### config.mk
export PLATFORM = asap7
export DESIGN_NAME = fifo_uart_tx
export DESIGN_NICKNAME = d
export VERILOG_FILES = /design/src/rtl/fifo_uart_tx.sv
export SDC_FILE = /design/constraint.sdc
export NUM_CORES = 1
export LEC_CHECK = 0
export ABC_AREA = 1
export BUFFER_PORTS_ARGS = -buffer_cell BUFx2_ASAP7_75t_R
export CAP_MARGIN = 15
export CORE_ASPECT_RATIO = 0.5
export CORE_UTILIZATION = 60
export CORNER = TC
export CTS_CLUSTER_SIZE = 30
export DETAILED_ROUTE_END_ITERATION = 16
export GPL_TIMING_DRIVEN = 0
export HOLD_SLACK_MARGIN = 3.0
export PLACE_DENSITY = 0.83
export SYNTH_ARGS = -nofsm -noshare
export SYNTH_HDL_FRONTEND = slang
export SYNTH_SLANG_ARGS = --single-unit
### constraint.sdc
# times in ps, capacitances in fF
create_clock -name clk -period 590 [get_ports clk]
set_input_delay 118 -clock clk [delete_from_list [all_inputs] [get_ports clk]]
set_output_delay 118 -clock clk [all_outputs]
set_load 2 [all_outputs]
### src/rtl/fifo_uart_tx.sv
// 8N1 UART transmitter that drains the character FIFO one byte at a time.
// Bit timing comes from a CDIV-cycle divider; frames_sent counts completed frames.
module fifo_uart_tx #(
  parameter int CDIV = 434
) (
  input  logic        clk,
  input  logic        rst,
  input  logic        fifo_empty,
  output logic        fifo_rd,
  input  logic [7:0]  fifo_q,
  output logic        txd,
  output logic        busy,
  output logic        tx_done,
  output logic [15:0] frames_sent
);

  localparam int CW = (CDIV > 1) ? $clog2(CDIV) : 1;
  localparam logic [CW-1:0] DIV_LAST = CW'(CDIV - 1);
  localparam logic [CW-1:0] DIV_PRE  = CW'((CDIV > 1) ? CDIV - 2 : 0);
  localparam logic ONE_CYCLE_BIT = (CDIV == 1);

  typedef enum logic [2:0] {IDLE, READ, LOAD, START, DATA, STOP} state_t;

  state_t          state;
  logic [7:0]      shift;
  logic [CW-1:0]   div;
  logic [2:0]      bitidx;
  logic            bit_end;

  always_comb begin
    bit_end = (div == DIV_LAST);
  end

  // Outputs are registered alongside the state, so each branch loads the value
  // the output must carry while the next state is active.
  always_ff @(posedge clk or posedge rst) begin
    if (rst) begin
      state       <= IDLE;
      shift       <= '0;
      div         <= '0;
      bitidx      <= '0;
      txd         <= 1'b1;
      fifo_rd     <= 1'b0;
      busy        <= 1'b0;
      tx_done     <= 1'b0;
      frames_sent <= '0;
    end else begin
      fifo_rd <= 1'b0;
      tx_done <= 1'b0;
      case (state)
        IDLE: begin
          txd <= 1'b1;
          if (!fifo_empty) begin
            state   <= READ;
            fifo_rd <= 1'b1;
            busy    <= 1'b1;
          end
        end
        READ: begin
          state <= LOAD;
        end
        LOAD: begin
          shift  <= fifo_q;
          div    <= '0;
          bitidx <= '0;
          txd    <= 1'b0;
          state  <= START;
        end
        START: begin
          if (bit_end) begin
            div   <= '0;
            txd   <= shift[0];
            state <= DATA;
          end else begin
            div <= div + CW'(1);
          end
        end
        DATA: begin
          if (bit_end) begin
            div <= '0;
            if (bitidx == 3'd7) begin
              txd     <= 1'b1;
              tx_done <= ONE_CYCLE_BIT;
              state   <= STOP;
            end else begin
              shift  <= {1'b0, shift[7:1]};
              bitidx <= bitidx + 3'd1;
              txd    <= shift[1];
            end
          end else begin
            div <= div + CW'(1);
          end
        end
        STOP: begin
          if (bit_end) begin
            div         <= '0;
            busy        <= 1'b0;
            frames_sent <= frames_sent + 16'd1;
            state       <= IDLE;
          end else begin
            div     <= div + CW'(1);
            tx_done <= (div == DIV_PRE);
          end
        end
        default: begin
          state <= IDLE;
          txd   <= 1'b1;
          busy  <= 1'b0;
        end
      endcase
    end
  end

endmodule
### asap7_excerpts/config.mk
# Some lines of asap7/config.mk
# A value set with ?= is a default, which the design's own settings replace.
export DONT_USE_CELLS          = *x1p*_ASAP7* *xp*_ASAP7*
export DONT_USE_CELLS          += SDF* ICG*
export IO_PLACER_H             ?= M4
export IO_PLACER_V             ?= M5
export PLACE_DENSITY ?= 0.60
export MIN_ROUTING_LAYER       ?= M2
export MIN_CLK_ROUTING_LAYER   ?= M4
export MAX_ROUTING_LAYER       ?= M7
### asap7_excerpts/tech.lef
# Some lines of asap7/lef/asap7_tech_1x_201209.lef
LAYER M2
  TYPE ROUTING ;
  DIRECTION HORIZONTAL ;
  WIDTH 0.018 ;
  PITCH 0.045 0.036 ;
END M2
LAYER M3
  TYPE ROUTING ;
  DIRECTION VERTICAL ;
  PITCH 0.036 ;
  WIDTH 0.018 ;
END M3
LAYER M4
  TYPE ROUTING ;
  DIRECTION HORIZONTAL ;
  PITCH 0.048 ;
  WIDTH 0.024 ;
END M4
LAYER M5
  TYPE ROUTING ;
  DIRECTION VERTICAL ;
  PITCH 0.048 ;
  WIDTH 0.024 ;
END M5
LAYER M6
  TYPE ROUTING ;
  DIRECTION HORIZONTAL ;
  PITCH 0.064 ;
  WIDTH 0.032 ;
END M6
LAYER M7
  TYPE ROUTING ;
  DIRECTION VERTICAL ;
  PITCH 0.064 ;
  WIDTH 0.032 ;
  TYPE ROUTING ;
  DIRECTION VERTICAL ;
END M7
# Some lines of asap7/lef/asap7sc7p5t_28_R_1x_220121a.lef
SITE asap7sc7p5t
  CLASS CORE ;
  SIZE 0.054 BY 0.270 ;
END asap7sc7p5t
### asap7_excerpts/setRC.tcl
# Some lines of asap7/setRC.tcl
# kohm/um and fF/um, for estimates until the routed wires are extracted.
set_layer_rc -layer M2 -resistance 4.62311E-02 -capacitance 1.84542E-01
set_layer_rc -layer M3 -resistance 3.63251E-02 -capacitance 1.53955E-01
set_layer_rc -layer M4 -resistance 2.03083E-02 -capacitance 1.89434E-01
set_layer_rc -layer M5 -resistance 1.93005E-02 -capacitance 1.71593E-01
set_layer_rc -layer M6 -resistance 1.18619E-02 -capacitance 1.76146E-01
set_layer_rc -layer M7 -resistance 1.25311E-02 -capacitance 1.47030E-01
set_wire_rc -signal -resistance 3.23151E-02 -capacitance 1.73323E-01
set_wire_rc -clock -resistance 5.13971E-02 -capacitance 1.44549E-01
### asap7_excerpts/cells.lib
/* Excerpt of the cell library that the flow read, with its values unchanged. It holds, for a
   selection of cell families, the type with the most instances after synthesis (run 1). It also
   covers part of the worst setup path after layout (run 1). Delay tables are given for some arcs of
   that path, cut to the rows and columns near its slews and loads. All files have the units and
   conditions of the first. Other cells, attributes and tables are omitted. */
/* asap7/lib/NLDM/asap7sc7p5t_INVBUF_RVT_TT_nldm_220122.lib.gz */
library (asap7sc7p5t_INVBUF_RVT_TT_nldm_211120) {
  delay_model : table_lookup;
  capacitive_load_unit (1,ff);
  leakage_power_unit : "1pW";
  time_unit : "1ps";
  voltage_unit : "1V";
  nom_temperature : 25;
  nom_voltage : 0.7;
  operating_conditions (PVT_0P7V_25C) {
    process : 1;
    temperature : 25;
    voltage : 0.7;
  }
  lu_table_template (delay_template_7x7_x1) {
    variable_1 : input_net_transition;
    variable_2 : total_output_net_capacitance;
  }
  cell (BUFx2_ASAP7_75t_R) {
    area : 0.0729;
    pin (Y) {
      direction : output;
      function : "A";
      timing () {
        related_pin : "A";
        timing_sense : positive_unate;
        timing_type : combinational;
        cell_rise (delay_template_7x7_x1) {
          index_1 ("40, 80");
          index_2 ("1.44, 2.88, 5.76");
          values ( \
            "27.6291, 31.04, 37.1229", \
            "34.9755, 38.488, 44.615" \
          );
        }
      }
    }
    pin (A) {
      direction : input;
      capacitance : 0.534279;
    }
  }
  cell (INVx1_ASAP7_75t_R) {
    area : 0.04374;
    leakage_power () {
      value : 51.1588;
    }
    pin (Y) {
      direction : output;
      function : "!A";
      timing () {
        related_pin : "A";
        timing_sense : negative_unate;
        timing_type : combinational;
        cell_rise (delay_template_7x7_x1) {
          index_1 ("20, 40, 80");
          index_2 ("2.88, 5.76, 11.52");
          values ( \
            "21.1646, 32.4575, 55.0418", \
            "28.2361, 39.9619, 62.513", \
            "38.7407, 54.3196, 77.9532" \
          );
        }
      }
    }
    pin (A) {
      direction : input;
      capacitance : 0.619928;
    }
  }
}
/* asap7/lib/NLDM/asap7sc7p5t_OA_RVT_TT_nldm_211120.lib.gz */
library (asap7sc7p5t_OA_RVT_TT_nldm_211120) {
  cell (OAI21x1_ASAP7_75t_R) {
    area : 0.11664;
    leakage_power () {
      value : 140.085;
    }
    pin (Y) {
      direction : output;
      function : "(!A1 * !A2) + (!B)";
    }
    pin (A1) {
      direction : input;
      capacitance : 1.1124;
    }
    pin (A2) {
      direction : input;
      capacitance : 0.952497;
    }
    pin (B) {
      direction : input;
      capacitance : 1.25069;
    }
  }
}
/* asap7/lib/NLDM/asap7sc7p5t_SEQ_RVT_TT_nldm_220123.lib */
library (asap7sc7p5t_SEQ_RVT_TT_nldm_220123) {
  lu_table_template (delay_template_7x7) {
    variable_1 : input_net_transition;
    variable_2 : total_output_net_capacitance;
  }
  cell (DFFASRHQNx1_ASAP7_75t_R) {
    area : 0.37908;
    leakage_power () {
      value : 288.555;
    }
    pin (QN) {
      direction : output;
      function : "IQN";
      timing () {
        related_pin : "CLK";
        timing_sense : non_unate;
        timing_type : rising_edge;
        cell_fall (delay_template_7x7) {
          index_1 ("20, 40");
          index_2 ("2.88, 5.76");
          values ( \
            "72.3062, 85.7377", \
            "77.9739, 91.4094" \
          );
        }
      }
    }
    pin (CLK) {
      direction : input;
      capacitance : 0.462899;
    }
    pin (D) {
      direction : input;
      capacitance : 0.561679;
    }
    pin (RESETN) {
      direction : input;
      capacitance : 0.73979;
    }
    pin (SETN) {
      direction : input;
      capacitance : 1.07945;
    }
    ff (IQN,IQNN) {
      clear : "!SETN";
      clocked_on : "CLK";
      next_state : "!D";
      preset : "!RESETN";
    }
  }
}
/* asap7/lib/NLDM/asap7sc7p5t_SIMPLE_RVT_TT_nldm_211120.lib.gz */
library (asap7sc7p5t_SIMPLE_RVT_TT_nldm_211120) {
  cell (NAND2x1_ASAP7_75t_R) {
    area : 0.08748;
    leakage_power () {
      value : 91.2355;
    }
    pin (Y) {
      direction : output;
      function : "(!A) + (!B)";
    }
    pin (A) {
      direction : input;
      capacitance : 0.990183;
    }
    pin (B) {
      direction : input;
      capacitance : 0.990331;
    }
  }
  cell (NOR2x1_ASAP7_75t_R) {
    area : 0.08748;
    leakage_power () {
      value : 82.0628;
    }
    pin (Y) {
      direction : output;
      function : "(!A * !B)";
    }
    pin (A) {
      direction : input;
      capacitance : 1.00136;
    }
    pin (B) {
      direction : input;
      capacitance : 1.01718;
    }
  }
}
Word level (Yosys, flattened, before mapping). Index checks and enable logic that the tools add are counted.

Input bits: 11. Register bits after elaboration: 43. Output and inout bits: 20.

Bitwise gates (word level): 2. Add/subtract/negate cells: 3. Reductions and logical operators: 11. Eq/ne operators: 14. Muxes and demuxes: 25.

Operator list (number): $mux 3 (7); $eq 9x9->1 const B (2); $pmux 3 s6 (1); $pmux 9 s2 (1); $add 16x1->16 const B (1); $mux 8 (2); $pmux 8 s2 (1); $ne 2x2->1 const B (6); $add 9x1->9 const B (1); $eq 3x3->1 const B (3); $mux 1 (9); $mux 9 (1); $reduce_and 3->1 (3); $eq 3x2->1 const B (2); $pmux 3 s2 (1); $reduce_and 5->1 (1); $pmux 1 s4 (1); $reduce_bool 2->1 (2); $reduce_or 4->1 (1); $add 3x1->3 const B (1); $eq 3x1->1 const B (1); $logic_not 3->1 (1); $pmux 1 s3 (1); $reduce_or 3->1 (1); other kinds (3) (4).

Logic depth before layout (Yosys ltp). Gate-level depths: netlist (run 1).

Depth in word-level cells: 4. Mapped depth: 10.

Worst setup path before layout (run 1). OpenSTA, ideal clock, no wires.

Path type: flip-flop to flip-flop. Start point: reg state[2]. End point: reg shift[0]. Setup time: 27.6 ps. Setup slack: 307.7 ps. Cell stages (with the launch flop): 10. Arrival time: 254.7 ps. Clock period less this slack: 282.3 ps. Buffers on the path: 2. Data required time: 562.4 ps. Cells stage by stage: DFFASRHQNx1 -> INVx4 -> NAND3x2 -> AOI21x1 -> INVx3 -> OAI21x1 -> BUFx6f -> BUFx12f -> NAND2x2 -> OAI21x1.

Longest elaborated chain between the ends: 3. Elaborated cells on any way between the ends: 7.

RTL lines: from (decl) (RTL line 24) `state_t state;`; from (signal assigned) (RTL line 38) `state <= IDLE;`; from (signal assigned) (RTL line 54) `state <= READ;`; from (signal assigned) (RTL line 60) `state <= LOAD;`; $eq 3x3->1 / $eq 3x2->1 (equally long branches) (RTL line 50) `case (state)`; $ne 2x2->1 (no source line) / $reduce_bool 2->1 (equally long branches); $reduce_and 3->1 (no source line); to (signal assigned) (RTL line 63) `shift <= fifo_q;`; to (signal assigned) (RTL line 86) `shift <= {1'b0, shift[7:1]};`; to (decl) (RTL line 25) `logic [7:0] shift;`.

Parallel ways exist; a longest one is shown, timed or not. A chain may end at the register's enable or synchronous reset.

Worst setup path after layout (run 1).
Start point: reg frames_sent[10]. End point: out frames_sent[10].

RTL lines: from (decl) (RTL line 14) `output logic [15:0] frames_sent`; from (signal assigned) (RTL line 98) `frames_sent <= frames_sent + 16'd1;`.

No word-level cell between the ends.

Use of the excerpt's cells after synthesis (run 1).
Instances and area: DFFASRHQNx1 (number 43, area 16.300 um^2); NAND2x1 (number 43, area 3.762 um^2); INVx1 (number 41, area 1.793 um^2); NOR2x1 (number 37, area 3.237 um^2); OAI21x1 (number 25, area 2.916 um^2); BUFx2 (number 1, area 0.073 um^2); other types (23) (number 93, area 11.168 um^2); all cells (number 283, area 39.249 um^2).

Slew, load and delay along the final worst setup path (run 1). Extracted parasitics: loads include the wires, and delays are computed at the effective capacitance, not at the whole load.

Path type: flip-flop to output port. Launch clock arrival: 56.2 ps.

Arcs: DFFASRHQNx1 (pins CLK -> QN, transitions rise -> fall, input wire delay 0.0 ps, slew at the input 21.5 ps, fanout 3, output load 3.04 fF, arc delay 73.4 ps); INVx1 (pins A -> Y, transitions fall -> rise, input wire delay 0.2 ps, slew at the input 39.6 ps, fanout 4, output load 4.10 fF, arc delay 32.8 ps); BUFx2 (pins A -> Y, transitions rise -> rise, input wire delay 0.4 ps, slew at the input 44.3 ps, fanout 1, output load 2.27 fF, arc delay 30.3 ps).

Arrival time: 193.7 ps. Data required time: 472.0 ps. Setup slack: 278.3 ps.

==> flow_summary_export.csv, run 1 <==
group,metric,value,unit
run_status,outcome,"finished clean",
grt,grt_use_total,8.07,%
floorplanning,ios,31,
clock_network,cts.sinks,43,
clock_network,cts_setup_buffers,0,
hold_path,holdPathStages,1,
timing,tns,0,ps
grt,grt_pass1_wl,1080,µm
synthesis,seq_area_frac_synth,41.5,%
clock_network,cts_root_buf,"BUFx4",
synthesis,yosys_warnings,1,
cells_and_area,antennaDiodeCount,0,
power_and_ir_drop,power,105,µW
power_and_ir_drop,powerDensity,2310,mW/mm²
clock_network,clock_latency,57,ps
clock_network,clockBufferDepth,2,
route,drt-wirelength-per-cell,1.53,µm
worst_setup_path,cp_max_fo,4,
worst_setup_path,path_cells,"INVx1 > BUFx2",
clock_network,cts_resized,0,
floorplanning,num_rows,20,
grt,grt_max_degree,23,
synthesis,syn_inst,283,
route,m4WireLength,57,µm
worst_setup_path,crit_type,"flip-flop to output pin",
timing,fin_skew,3.59,ps
clock_network,holdBufCountCts,0,
worst_setup_path,crit_required,472,ps
timing,worst_pin_slew,103,ps
floorplanning,core,61.5,µm²
worst_setup_path,worstPathArrival,194,ps
worst_setup_path,reg2reg_setup_slack,288,ps
worst_setup_path,rr_worst_depth,6,
route,drt_iter0_markers,20,
cells_and_area,fin_nets,374,
route,routed_wl,615,µm
floorplanning,start_util,63.8,%
cells_and_area,drive_gt1_share,22.1,%
route,m2Wirelength,240,µm
timing,hold_violations,0,
route,wl_m3,301,µm
placement,hpwlAfterDp,486,µm
worst_setup_path,critPathSlowestCell,"DFFASRHQNx1",
hold_path,min-delay-path-class,"flip-flop to flip-flop",
cells_and_area,fin_area,45.3,µm²
placement,gp_congestion,0.535,
worst_setup_path,worstReg2RegStart,"frames_sent[0]",
timing,rsz0062_at_grt,"no",
route,viasPerCell,6.19,
cells_and_area,nFillCells,317,
worst_setup_path,cpPeakStageDelay,73,ps
floorplanning,die_y,7.72,µm
cells_and_area,final-seq-area,16.3,µm²
clock_network,cts-buffers-inserted,5,
route,drcViolationCount,0,
synthesis,syn_area,39.2,µm²
hold_path,hold_end,"shift[0]",
worst_setup_path,cp-end-kind,"output pin",
cells_and_area,multi_input_area,19.9,µm²
floorplanning,die_area,104,µm²
grt,grt_pass1_vias,2484,
timing,period_minus_slack,312,ps
power_and_ir_drop,ir_drop,0.00116,V
synthesis,post_synth.cell_area_avg,0.139,µm²
grt,grt_overflow,0,
worst_setup_path,startpoint,"frames_sent[10]",
route,drt_pass1_iterations,2,
synthesis,yosys_register_bits,43,
timing,setup_viol,0,
clock_network,cts-htree-levels,2,
placement,port_buffers,30,
route,drtAntennaViolNets,0,
hold_path,hp-start,"shift[0]",
clock_network,cts_tree,"done",
timing,fmax,3.21,GHz
synthesis,ys_types,29,
clock_network,clk_pin_slew,24,ps
timing,fin_crit_sh,52.8,%
placement,placed_area,44.7,µm²
worst_setup_path,r2r-end,"frames_sent[11]",
timing,maxSlewHeadroom,67.8,%
route,vias,2488,
power_and_ir_drop,p_leak,0.0358,µW
flow_run,max-cap-violations,0,
worst_setup_path,critPathLaunchType,"flip-flop",
cells_and_area,syn2layout_area_growth,15.4,%
timing,maxSlewViolCount,0,
floorplanning,die_w,13.4,µm
==> metal layers <==
layer  vias to the layer above  GRT usage [%]  part of all wire, %
M7                           -              0                    0
M6                           0              0                    0
M5                           0           2.45                  2.8
M4                          21           3.24                  9.3
M3                         117           16.2                   49
M2                        1355           17.8                   39
M1                         995              -                    -
==> placed cells by master, fill, tap and decap left out, types with 7 or more instances in the layout <==
cell type    count
AND3x1           8
AOI21x1         10
AND2x2           7
NAND2x1         43
DFFASRHQNx1     43
NAND3x1          8
NOR2x1          37
TIEHIx1         43
AO21x1          15
XOR2x2          10
BUFx2           32
OAI21x1         25
INVx1           40
==> worst max-delay path, delay by kind of cell, from the launching register on <==
kind,cells,cell delay [ps]
flip-flops,1,73
buffers and inverters,2,63
==> cells in the mapped netlist <==
library cell,instances,area share [%]
AND2x2,7,1.6
AND3x1,8,1.8
AND4x1,1,0.26
AND5x1,1,0.30
AO21x1,15,3.3
AOI21x1,10,3.0
BUFx12f,1,0.67
BUFx2,1,0.19
BUFx3,1,0.22
BUFx6f,3,1.1
DFFASRHQNx1,43,42
INVx1,41,4.6
INVx2,4,0.59
INVx3,1,0.19
INVx4,1,0.22
NAND2x1,43,9.6
NAND2x2,3,1.1
NAND3x1,8,3.3
NAND3x2,2,1.5
NOR2x1,37,8.2
NOR2x2,3,1.1
NOR3x1,5,2.0
OA21x2,4,1.0
OAI21x1,25,7.4
OR2x2,1,0.22
OR3x1,1,0.22
OR4x1,2,0.52
TIEHIx1,1,0.11
XOR2x2,10,4.1
==> flip-flops by register name, indices dropped and copies added (netlist names) <==
name,count
frames_sent,16
div,9
shift,8
bitidx,3
state,3
busy,1
fifo_rd,1
tx_done,1
txd,1
==> per-stage QoR <==
step	std cells	worst slack, ps	hold slack [ps]	util, %
after detailed placement	396	287	58.7	72.7
after CTS	402	278	58.3	73.6
after floorplan	325	306	56.2	-
after global routing	402	273	59.6	73.6
final	402	278	58.0	73.6
after global placement	395	245	57.7	72.2
==> worst max-delay path by stage <==
stage,end,depth (start not counted),slack [ps]
floorplan,txd,1,306
global placement,txd,2,245
detailed placement,shift[0],9,287
CTS,frames_sent[10],2,278
global route,frames_sent[10],2,273
finish,frames_sent[10],2,278
==> kinds of logic (layout without fill, tap and decap cells) <==
family,Yosys count,count (layout),share of synthesized area (%)
XOR/XNOR,10,10,4.09
flip-flops,43,43,41.5
other,1,43,0.111
AND/OR/NAND/NOR,122,122,31.7
buffers and inverters,53,90,7.76
AO/OA/AOI/OAI,54,54,14.8
==> layout make-up <==
class	instances	share of cell area, %
clock buffers	6	1.29
inverters	47	4.86
well taps	40	2.57
plain buffers	6	1.90
repair buffers	31	5.41
flip-flops and latches	43	36.0
tie cells	43	4.15
multi-input cells	186	43.8
==> power by group <==
| group | internal [µW] | total, µW | switching, µW |
|---|---|---|---|
| logic | 2.38 | 7.24 | 4.84 |
| registers | 53.4 | 54.3 | 0.831 |
| clock network | 17.1 | 43.1 | 26.0 |
| total | 72.9 | 105 | 31.6 |
Note: power is estimated with default switching activity, not from simulation.
==> run 2, diff against run 1 <==
--- a/config.mk
+++ b/config.mk
@@ -9,13 +9,13 @@
 export BUFFER_PORTS_ARGS = -buffer_cell BUFx2_ASAP7_75t_R
 export CAP_MARGIN = 15
 export CORE_ASPECT_RATIO = 0.5
-export CORE_UTILIZATION = 60
+export CORE_UTILIZATION = 59
 export CORNER = TC
 export CTS_CLUSTER_SIZE = 30
 export DETAILED_ROUTE_END_ITERATION = 16
 export GPL_TIMING_DRIVEN = 0
 export HOLD_SLACK_MARGIN = 3.0
-export PLACE_DENSITY = 0.83
+export PLACE_DENSITY = 0.81
 export SYNTH_ARGS = -nofsm -noshare
 export SYNTH_HDL_FRONTEND = slang
 export SYNTH_SLANG_ARGS = --single-unit
==> constraint.sdc (replaced) <==
# times in ps, capacitances in fF
create_clock -name clk -period 288 [get_ports clk]
set_input_delay 57.6 -clock clk [delete_from_list [all_inputs] [get_ports clk]]
set_output_delay 57.6 -clock clk [all_outputs]
set_load 2 [all_outputs]
==> run 2 against run 1 <==
- clock skew up 0.34 ps
- clock power rose to 2.7 times the previous value
- clock-buffer cell count up 1
- routed wire length down 0.81%
- total power up 130%
- register-to-register slack worse by 280 ps
- sequential power up 100%
- die area up 1.3%
- worst setup slack worse by 270 ps
- critical path depth up 4
- combinational power up 100%
- hold slack worse by 36 ps
- largest cell class unchanged
==> flow_summary_export.csv, run 2 (synthesis results as in run 1) <==
group,metric,value,unit
floorplanning,die_area,105,µm²
clock_network,cts_root_buf,"BUFx4",
clock_network,cts-htree-levels,2,
route,drtAntennaViolNets,0,
run_status,outcome,"finished clean",
cells_and_area,layout_common_cells,"43 x DFFASRHQNx1, 43 x TIEHIx1, 42 x NAND2x1",
worst_setup_path,worstReg2RegStart,"frames_sent[0]",
worst_setup_path,critPathLaunchType,"flip-flop",
floorplanning,die_w,13.5,µm
timing,fin_crit_sh,95.6,%
floorplanning,core,65.2,µm²
worst_setup_path,crit_required,330,ps
timing,setup_slack,12.6,ps
placement,hpwlAfterDp,473,µm
hold_path,min-delay-path-class,"input port to asynchronous set/reset pin",
grt,grt_pass1_vias,2467,
placement,gp_congestion,0.513,
timing,setup_viol,0,
cells_and_area,fin_area,46.6,µm²
flow_run,max-cap-violations,0,
cells_and_area,finalNonFillerCells,415,
worst_setup_path,crit_type,"flip-flop to flip-flop",
route,vias,2517,
route,drcViolationCount,0,
timing,hold_violations,0,
floorplanning,die_y,7.77,µm
power_and_ir_drop,p_leak,0.0383,µW
worst_setup_path,worstPathArrival,317,ps
power_and_ir_drop,ir_drop,0.00212,V
timing,period_minus_slack,275,ps
placement,place_ws,-14.7,ps
clock_network,cts.sinks,43,
timing,rsz0062_at_grt,"no",
clock_network,cts-buffers-inserted,5,
cells_and_area,fin_util,71.5,%
floorplanning,ios,31,
cells_and_area,syn2layout_area_growth,18.8,%
cells_and_area,top_regs,"frames_sent: 16 flops, div: 9 flops, shift: 8 flops",
route,drt_iter0_markers,38,
timing,worst_pin_slew,111,ps
clock_network,cts_tree,"done",
worst_setup_path,rr_worst_depth,6,
cells_and_area,drive_gt1_share,24.9,%
timing,maxSlewViolCount,0,
grt,grt_use_total,7.84,%
worst_setup_path,startpoint,"frames_sent[0]",
worst_setup_path,cp_max_fo,5,
worst_setup_path,r2r-end,"frames_sent[11]",
placement,port_buffers,30,
grt,grt_pass1_wl,1080,µm
route,drt-wirelength-per-cell,1.47,µm
timing,fmax,3.63,GHz
timing,maxSlewHeadroom,65.3,%
cells_and_area,largest_reg_flops,16,
floorplanning,num_rows,21,
cells_and_area,fin_nets,383,
grt,grt_max_degree,25,
timing,tns,0,ps
clock_network,clock_latency,57,ps
power_and_ir_drop,powerDensity,5190,mW/mm²
route,drt_pass1_iterations,3,
grt,grt_overflow,0,
route,routed_wl,610,µm
worst_setup_path,cp-end-kind,"flip-flop",
placement,place_inst,398,
clock_network,clk_pin_slew,24,ps
timing,fin_skew,3.93,ps
floorplanning,start_util,60.2,%
placement,placed_area,44.8,µm²
route,viasPerCell,6.07,
worst_setup_path,reg2reg_setup_slack,13,ps
cells_and_area,antennaDiodeCount,0,
cells_and_area,largest-register,"frames_sent",
clock_network,clockBufferDepth,2,
-- run 2: critical path: stages, from the launching register on --
cell and delay (ps):
DFFASRHQNx1 76, NOR2x1 35, NAND2x1 39, NOR2x2 31, NAND2x2 25, NOR2x1 17
XOR2x2 34
-- run 2: area by class of cell --
cell class | instances | area [µm²]
multi-input combinational | 186 | 20.0
fill | 318 | 18.6
sequential | 43 | 16.3
timing repair buffer | 40 | 3.24
inverter | 47 | 2.20
tie | 43 | 1.88
tap | 42 | 1.22
clock buffer | 7 | 0.889
buffer | 6 | 0.860
clock inverter | 1 | 0.0729
-- run 2: worst max-delay path by stage --
stage                                  to  slack [ps]
after floorplan                  shift[0]           6
after global placement           shift[0]         -11
after detailed placement         shift[0]         -15
after CTS                 frames_sent[11]           9
after global routing             shift[6]           2
final                     frames_sent[11]          13
-- run 2: repair_timing --
item                                    4_1_cts  5_1_grt
endpoints found under the setup margin       14        5
setup buffers                                 4        5
gates resized for setup                       2        0
hold buffers                                  0        0
-- run 2: per-stage QoR --
stage / power (µW) / hold WS [ps]
after floorplan: 125 / 56.2
after global placement: 128 / 57.7
after detailed placement: 129 / 58.5
after CTS: 244 / 21.5
after global routing: 250 / 21.9
final: 242 / 21.7
-- run 2: power breakdown --
part           internal, µW  switching, µW  total (µW)
clock network          59.0           57.1         116
registers               109           1.70         111
logic                  4.87           9.82        14.7
-- run 2: routing by layer --
metal	share of wire [%]	track usage [%]	routed length (µm)	vias to the layer above
M1	-	-	-	1014
M3	50	16.1	304	118
M5	1.8	1.48	11	0
M7	0	0	0	-
M6	0	0	0	0
M4	9.0	3.21	55	20
M2	39	17.6	237	1365
==> run 3, diff against run 2 <==
--- a/config.mk
+++ b/config.mk
@@ -8,12 +8,12 @@
 export ABC_AREA = 1
 export BUFFER_PORTS_ARGS = -buffer_cell BUFx2_ASAP7_75t_R
 export CAP_MARGIN = 15
-export CORE_ASPECT_RATIO = 0.5
+export CORE_ASPECT_RATIO = 1.5
 export CORE_UTILIZATION = 59
 export CORNER = TC
 export CTS_CLUSTER_SIZE = 30
 export DETAILED_ROUTE_END_ITERATION = 16
-export GPL_TIMING_DRIVEN = 0
+export GPL_TIMING_DRIVEN = 1
 export HOLD_SLACK_MARGIN = 3.0
 export PLACE_DENSITY = 0.81
 export SYNTH_ARGS = -nofsm -noshare
==> run 3 against run 2 <==
- clock skew increased by 0.64 ps
- first-iteration DRC count decreased by 55%
- sequential power about the same
- register-to-register slack got worse by 2 ps
- die area decreased by 1.2%
- highest routed layer unchanged
- clock power decreased by 15%
- hold slack improved by 3.9 ps
==> flow_summary_export.csv, run 3 (synthesis results as in run 1) <==
group,metric,value,unit
floorplanning,die_y,12.0,µm
floorplanning,start_util,61.3,%
route,drt_iter0_markers,17,
grt,grt_max_degree,44,
flow_run,max-cap-violations,0,
cells_and_area,largest-register,"frames_sent",
cells_and_area,fin_area,47.2,µm²
power_and_ir_drop,powerDensity,4720,mW/mm²
worst_setup_path,path_cells,"BUFx3 > INVx2 > NAND2x2 > NOR2x1 > INVx2 > AO21x1 > AND3x1",
clock_network,clockBufferDepth,2,
route,vias,2475,
cells_and_area,largest_reg_flops,16,
grt,use_m3,17.6,%
grt,grtUsagem4,1.80,%
grt,grt_use_total,7.60,%
floorplanning,core,64.0,µm²
route,drt_pass1_iterations,3,
floorplanning,die_w,8.66,µm
cells_and_area,top_regs,"frames_sent: 16 flops, div: 9 flops, shift: 8 flops",
route,viasPerCell,5.54,
timing,worst_pin_slew,81.8,ps
worst_setup_path,critPathLaunchType,"flip-flop",
worst_setup_path,worstPathArrival,314,ps
cells_and_area,final-seq-area,16.3,µm²
route,drcViolationCount,0,
clock_network,cts_tree,"done",
floorplanning,ios,31,
timing,fin_crit_sh,96.2,%
grt,grt_overflow,0,
worst_setup_path,crit_type,"flip-flop to flip-flop",
run_status,outcome,"finished clean",
timing,setup_viol,0,
route,drt-wirelength-per-cell,1.36,µm
worst_setup_path,crit_required,325,ps
cells_and_area,antennaDiodeCount,0,
cells_and_area,layout_common_cells,"43 x DFFASRHQNx1, 43 x TIEHIx1, 42 x NAND2x1",
worst_setup_path,crit_path_frequent_cell,"INVx2",
worst_setup_path,cp_max_fo,6,
worst_setup_path,cpPeakStageDelay,69,ps
hold_path,min-delay-path-class,"input port to asynchronous set/reset pin",
clock_network,cts_root_buf,"BUFx2",
worst_setup_path,critPathSlowestCell,"DFFASRHQNx1",
grt,grt_busiest_layer,"M3",
timing,maxSlewHeadroom,74.4,%
power_and_ir_drop,ir_drop,0.00180,V
placement,hpwlAfterDp,490,µm
power_and_ir_drop,p_leak,0.0375,µW
cells_and_area,fin_nets,385,
timing,tns,0,ps
clock_network,cts-htree-levels,2,
grt,grt_pass1_wl,1050,µm
cells_and_area,multi_input_area,20.0,µm²
worst_setup_path,cp-end-kind,"flip-flop",
timing,hold_violations,0,
placement,port_buffers,30,
clock_network,cts.sinks,43,
timing,rsz0062_at_grt,"no",
cells_and_area,nFillCells,369,
route,drtAntennaViolNets,0,
placement,gp_congestion,0.563,
clock_network,clock_latency,54,ps
timing,maxSlewViolCount,0,
clock_network,cts-buffers-inserted,5,
floorplanning,num_rows,36,
timing,fin_skew,4.57,ps
timing,fmax,3.61,GHz
route,routed_wl,610,µm
clock_network,clk_pin_slew,36,ps
timing,period_minus_slack,277,ps
placement,placed_area,45.9,µm²
grt,grt_pass1_vias,2484,
floorplanning,die_area,104,µm²
cells_and_area,drive_gt1_share,25.1,%
grt,grtUsagem2,14.5,%
cells_and_area,fin_util,73.8,%
cells_and_area,syn2layout_area_growth,20.4,%
## run 3: changes by cell type in the layout (fill, tap and decap cells not counted), sizes merged
cell	change
BUF	+3
INV	-1
## run 3: worst max-delay path, delay by kind of cell (launching register included)
family	cells	cell delay, ps
buffers and inverters	3	72
flip-flops	1	69
AND/OR/NAND/NOR	3	74
AO/OA/AOI/OAI	1	44
## run 3: final cells by class
cell class / count / area share (%)
inverters: 47 / 4.63
repair buffers: 48 / 8.33
multi-input cells: 186 / 42.4
clock buffers: 8 / 1.67
well taps: 72 / 4.44
tie cells: 43 / 3.98
flip-flops and latches: 43 / 34.5
## run 3: layer usage
| metal | share of wire [%] | vias to the layer above | wire [µm] |
|---|---|---|---|
| M7 | 0 | - | 0 |
| M6 | 0 | 0 | 0 |
| M5 | 3.6 | 0 | 22 |
| M4 | 5.6 | 21 | 34 |
| M3 | 58 | 85 | 354 |
| M2 | 33 | 1352 | 199 |
| M1 | - | 1017 | - |
## run 3: repair_timing
action,in CTS,in global routing
endpoints found under the setup margin,0,7
hold buffers,0,0
hold endpoints to repair,0,0
setup buffers,0,4
gates resized for setup,0,2
## run 3: worst paths after layout
path / start / endpoint / slack, ps / depth (start not counted)
worst max register to register: state[1] / div[0] / 11 / 7
max in group asynchronous: rst / txd / 212 / 3
worst min register to register: shift[4] / shift[4] / 56 / 1
min in group clk: fifo_empty / fifo_rd / 26 / 3
worst min-delay path: rst / frames_sent[0] / 26 / 3
worst max-delay path: state[1] / div[0] / 11 / 7
## run 3: stage by stage
stage | power (µW) | hold slack (ps) | worst slack [ps] | instances
2_1_floorplan | 125 | 56.2 | 5.69 | 325
3_3_place_gp | 128 | 57.7 | 15.3 | 435
3_5_place_dp | 129 | 58.6 | 11.8 | 435
4_1_cts | 224 | 25.1 | 5.49 | 443
5_1_grt | 230 | 23.2 | 1.57 | 447
6_report | 223 | 25.7 | 11.1 | 447
## run 3: report_power, final
part | switching (µW) | leakage [µW] | internal (µW)
Combinational | 9.68 | 0.0300 | 4.40
Sequential | 1.70 | 0.00662 | 109
Clock | 54.2 | 0.000887 | 44.3
Total | 65.6 | 0.0375 | 158
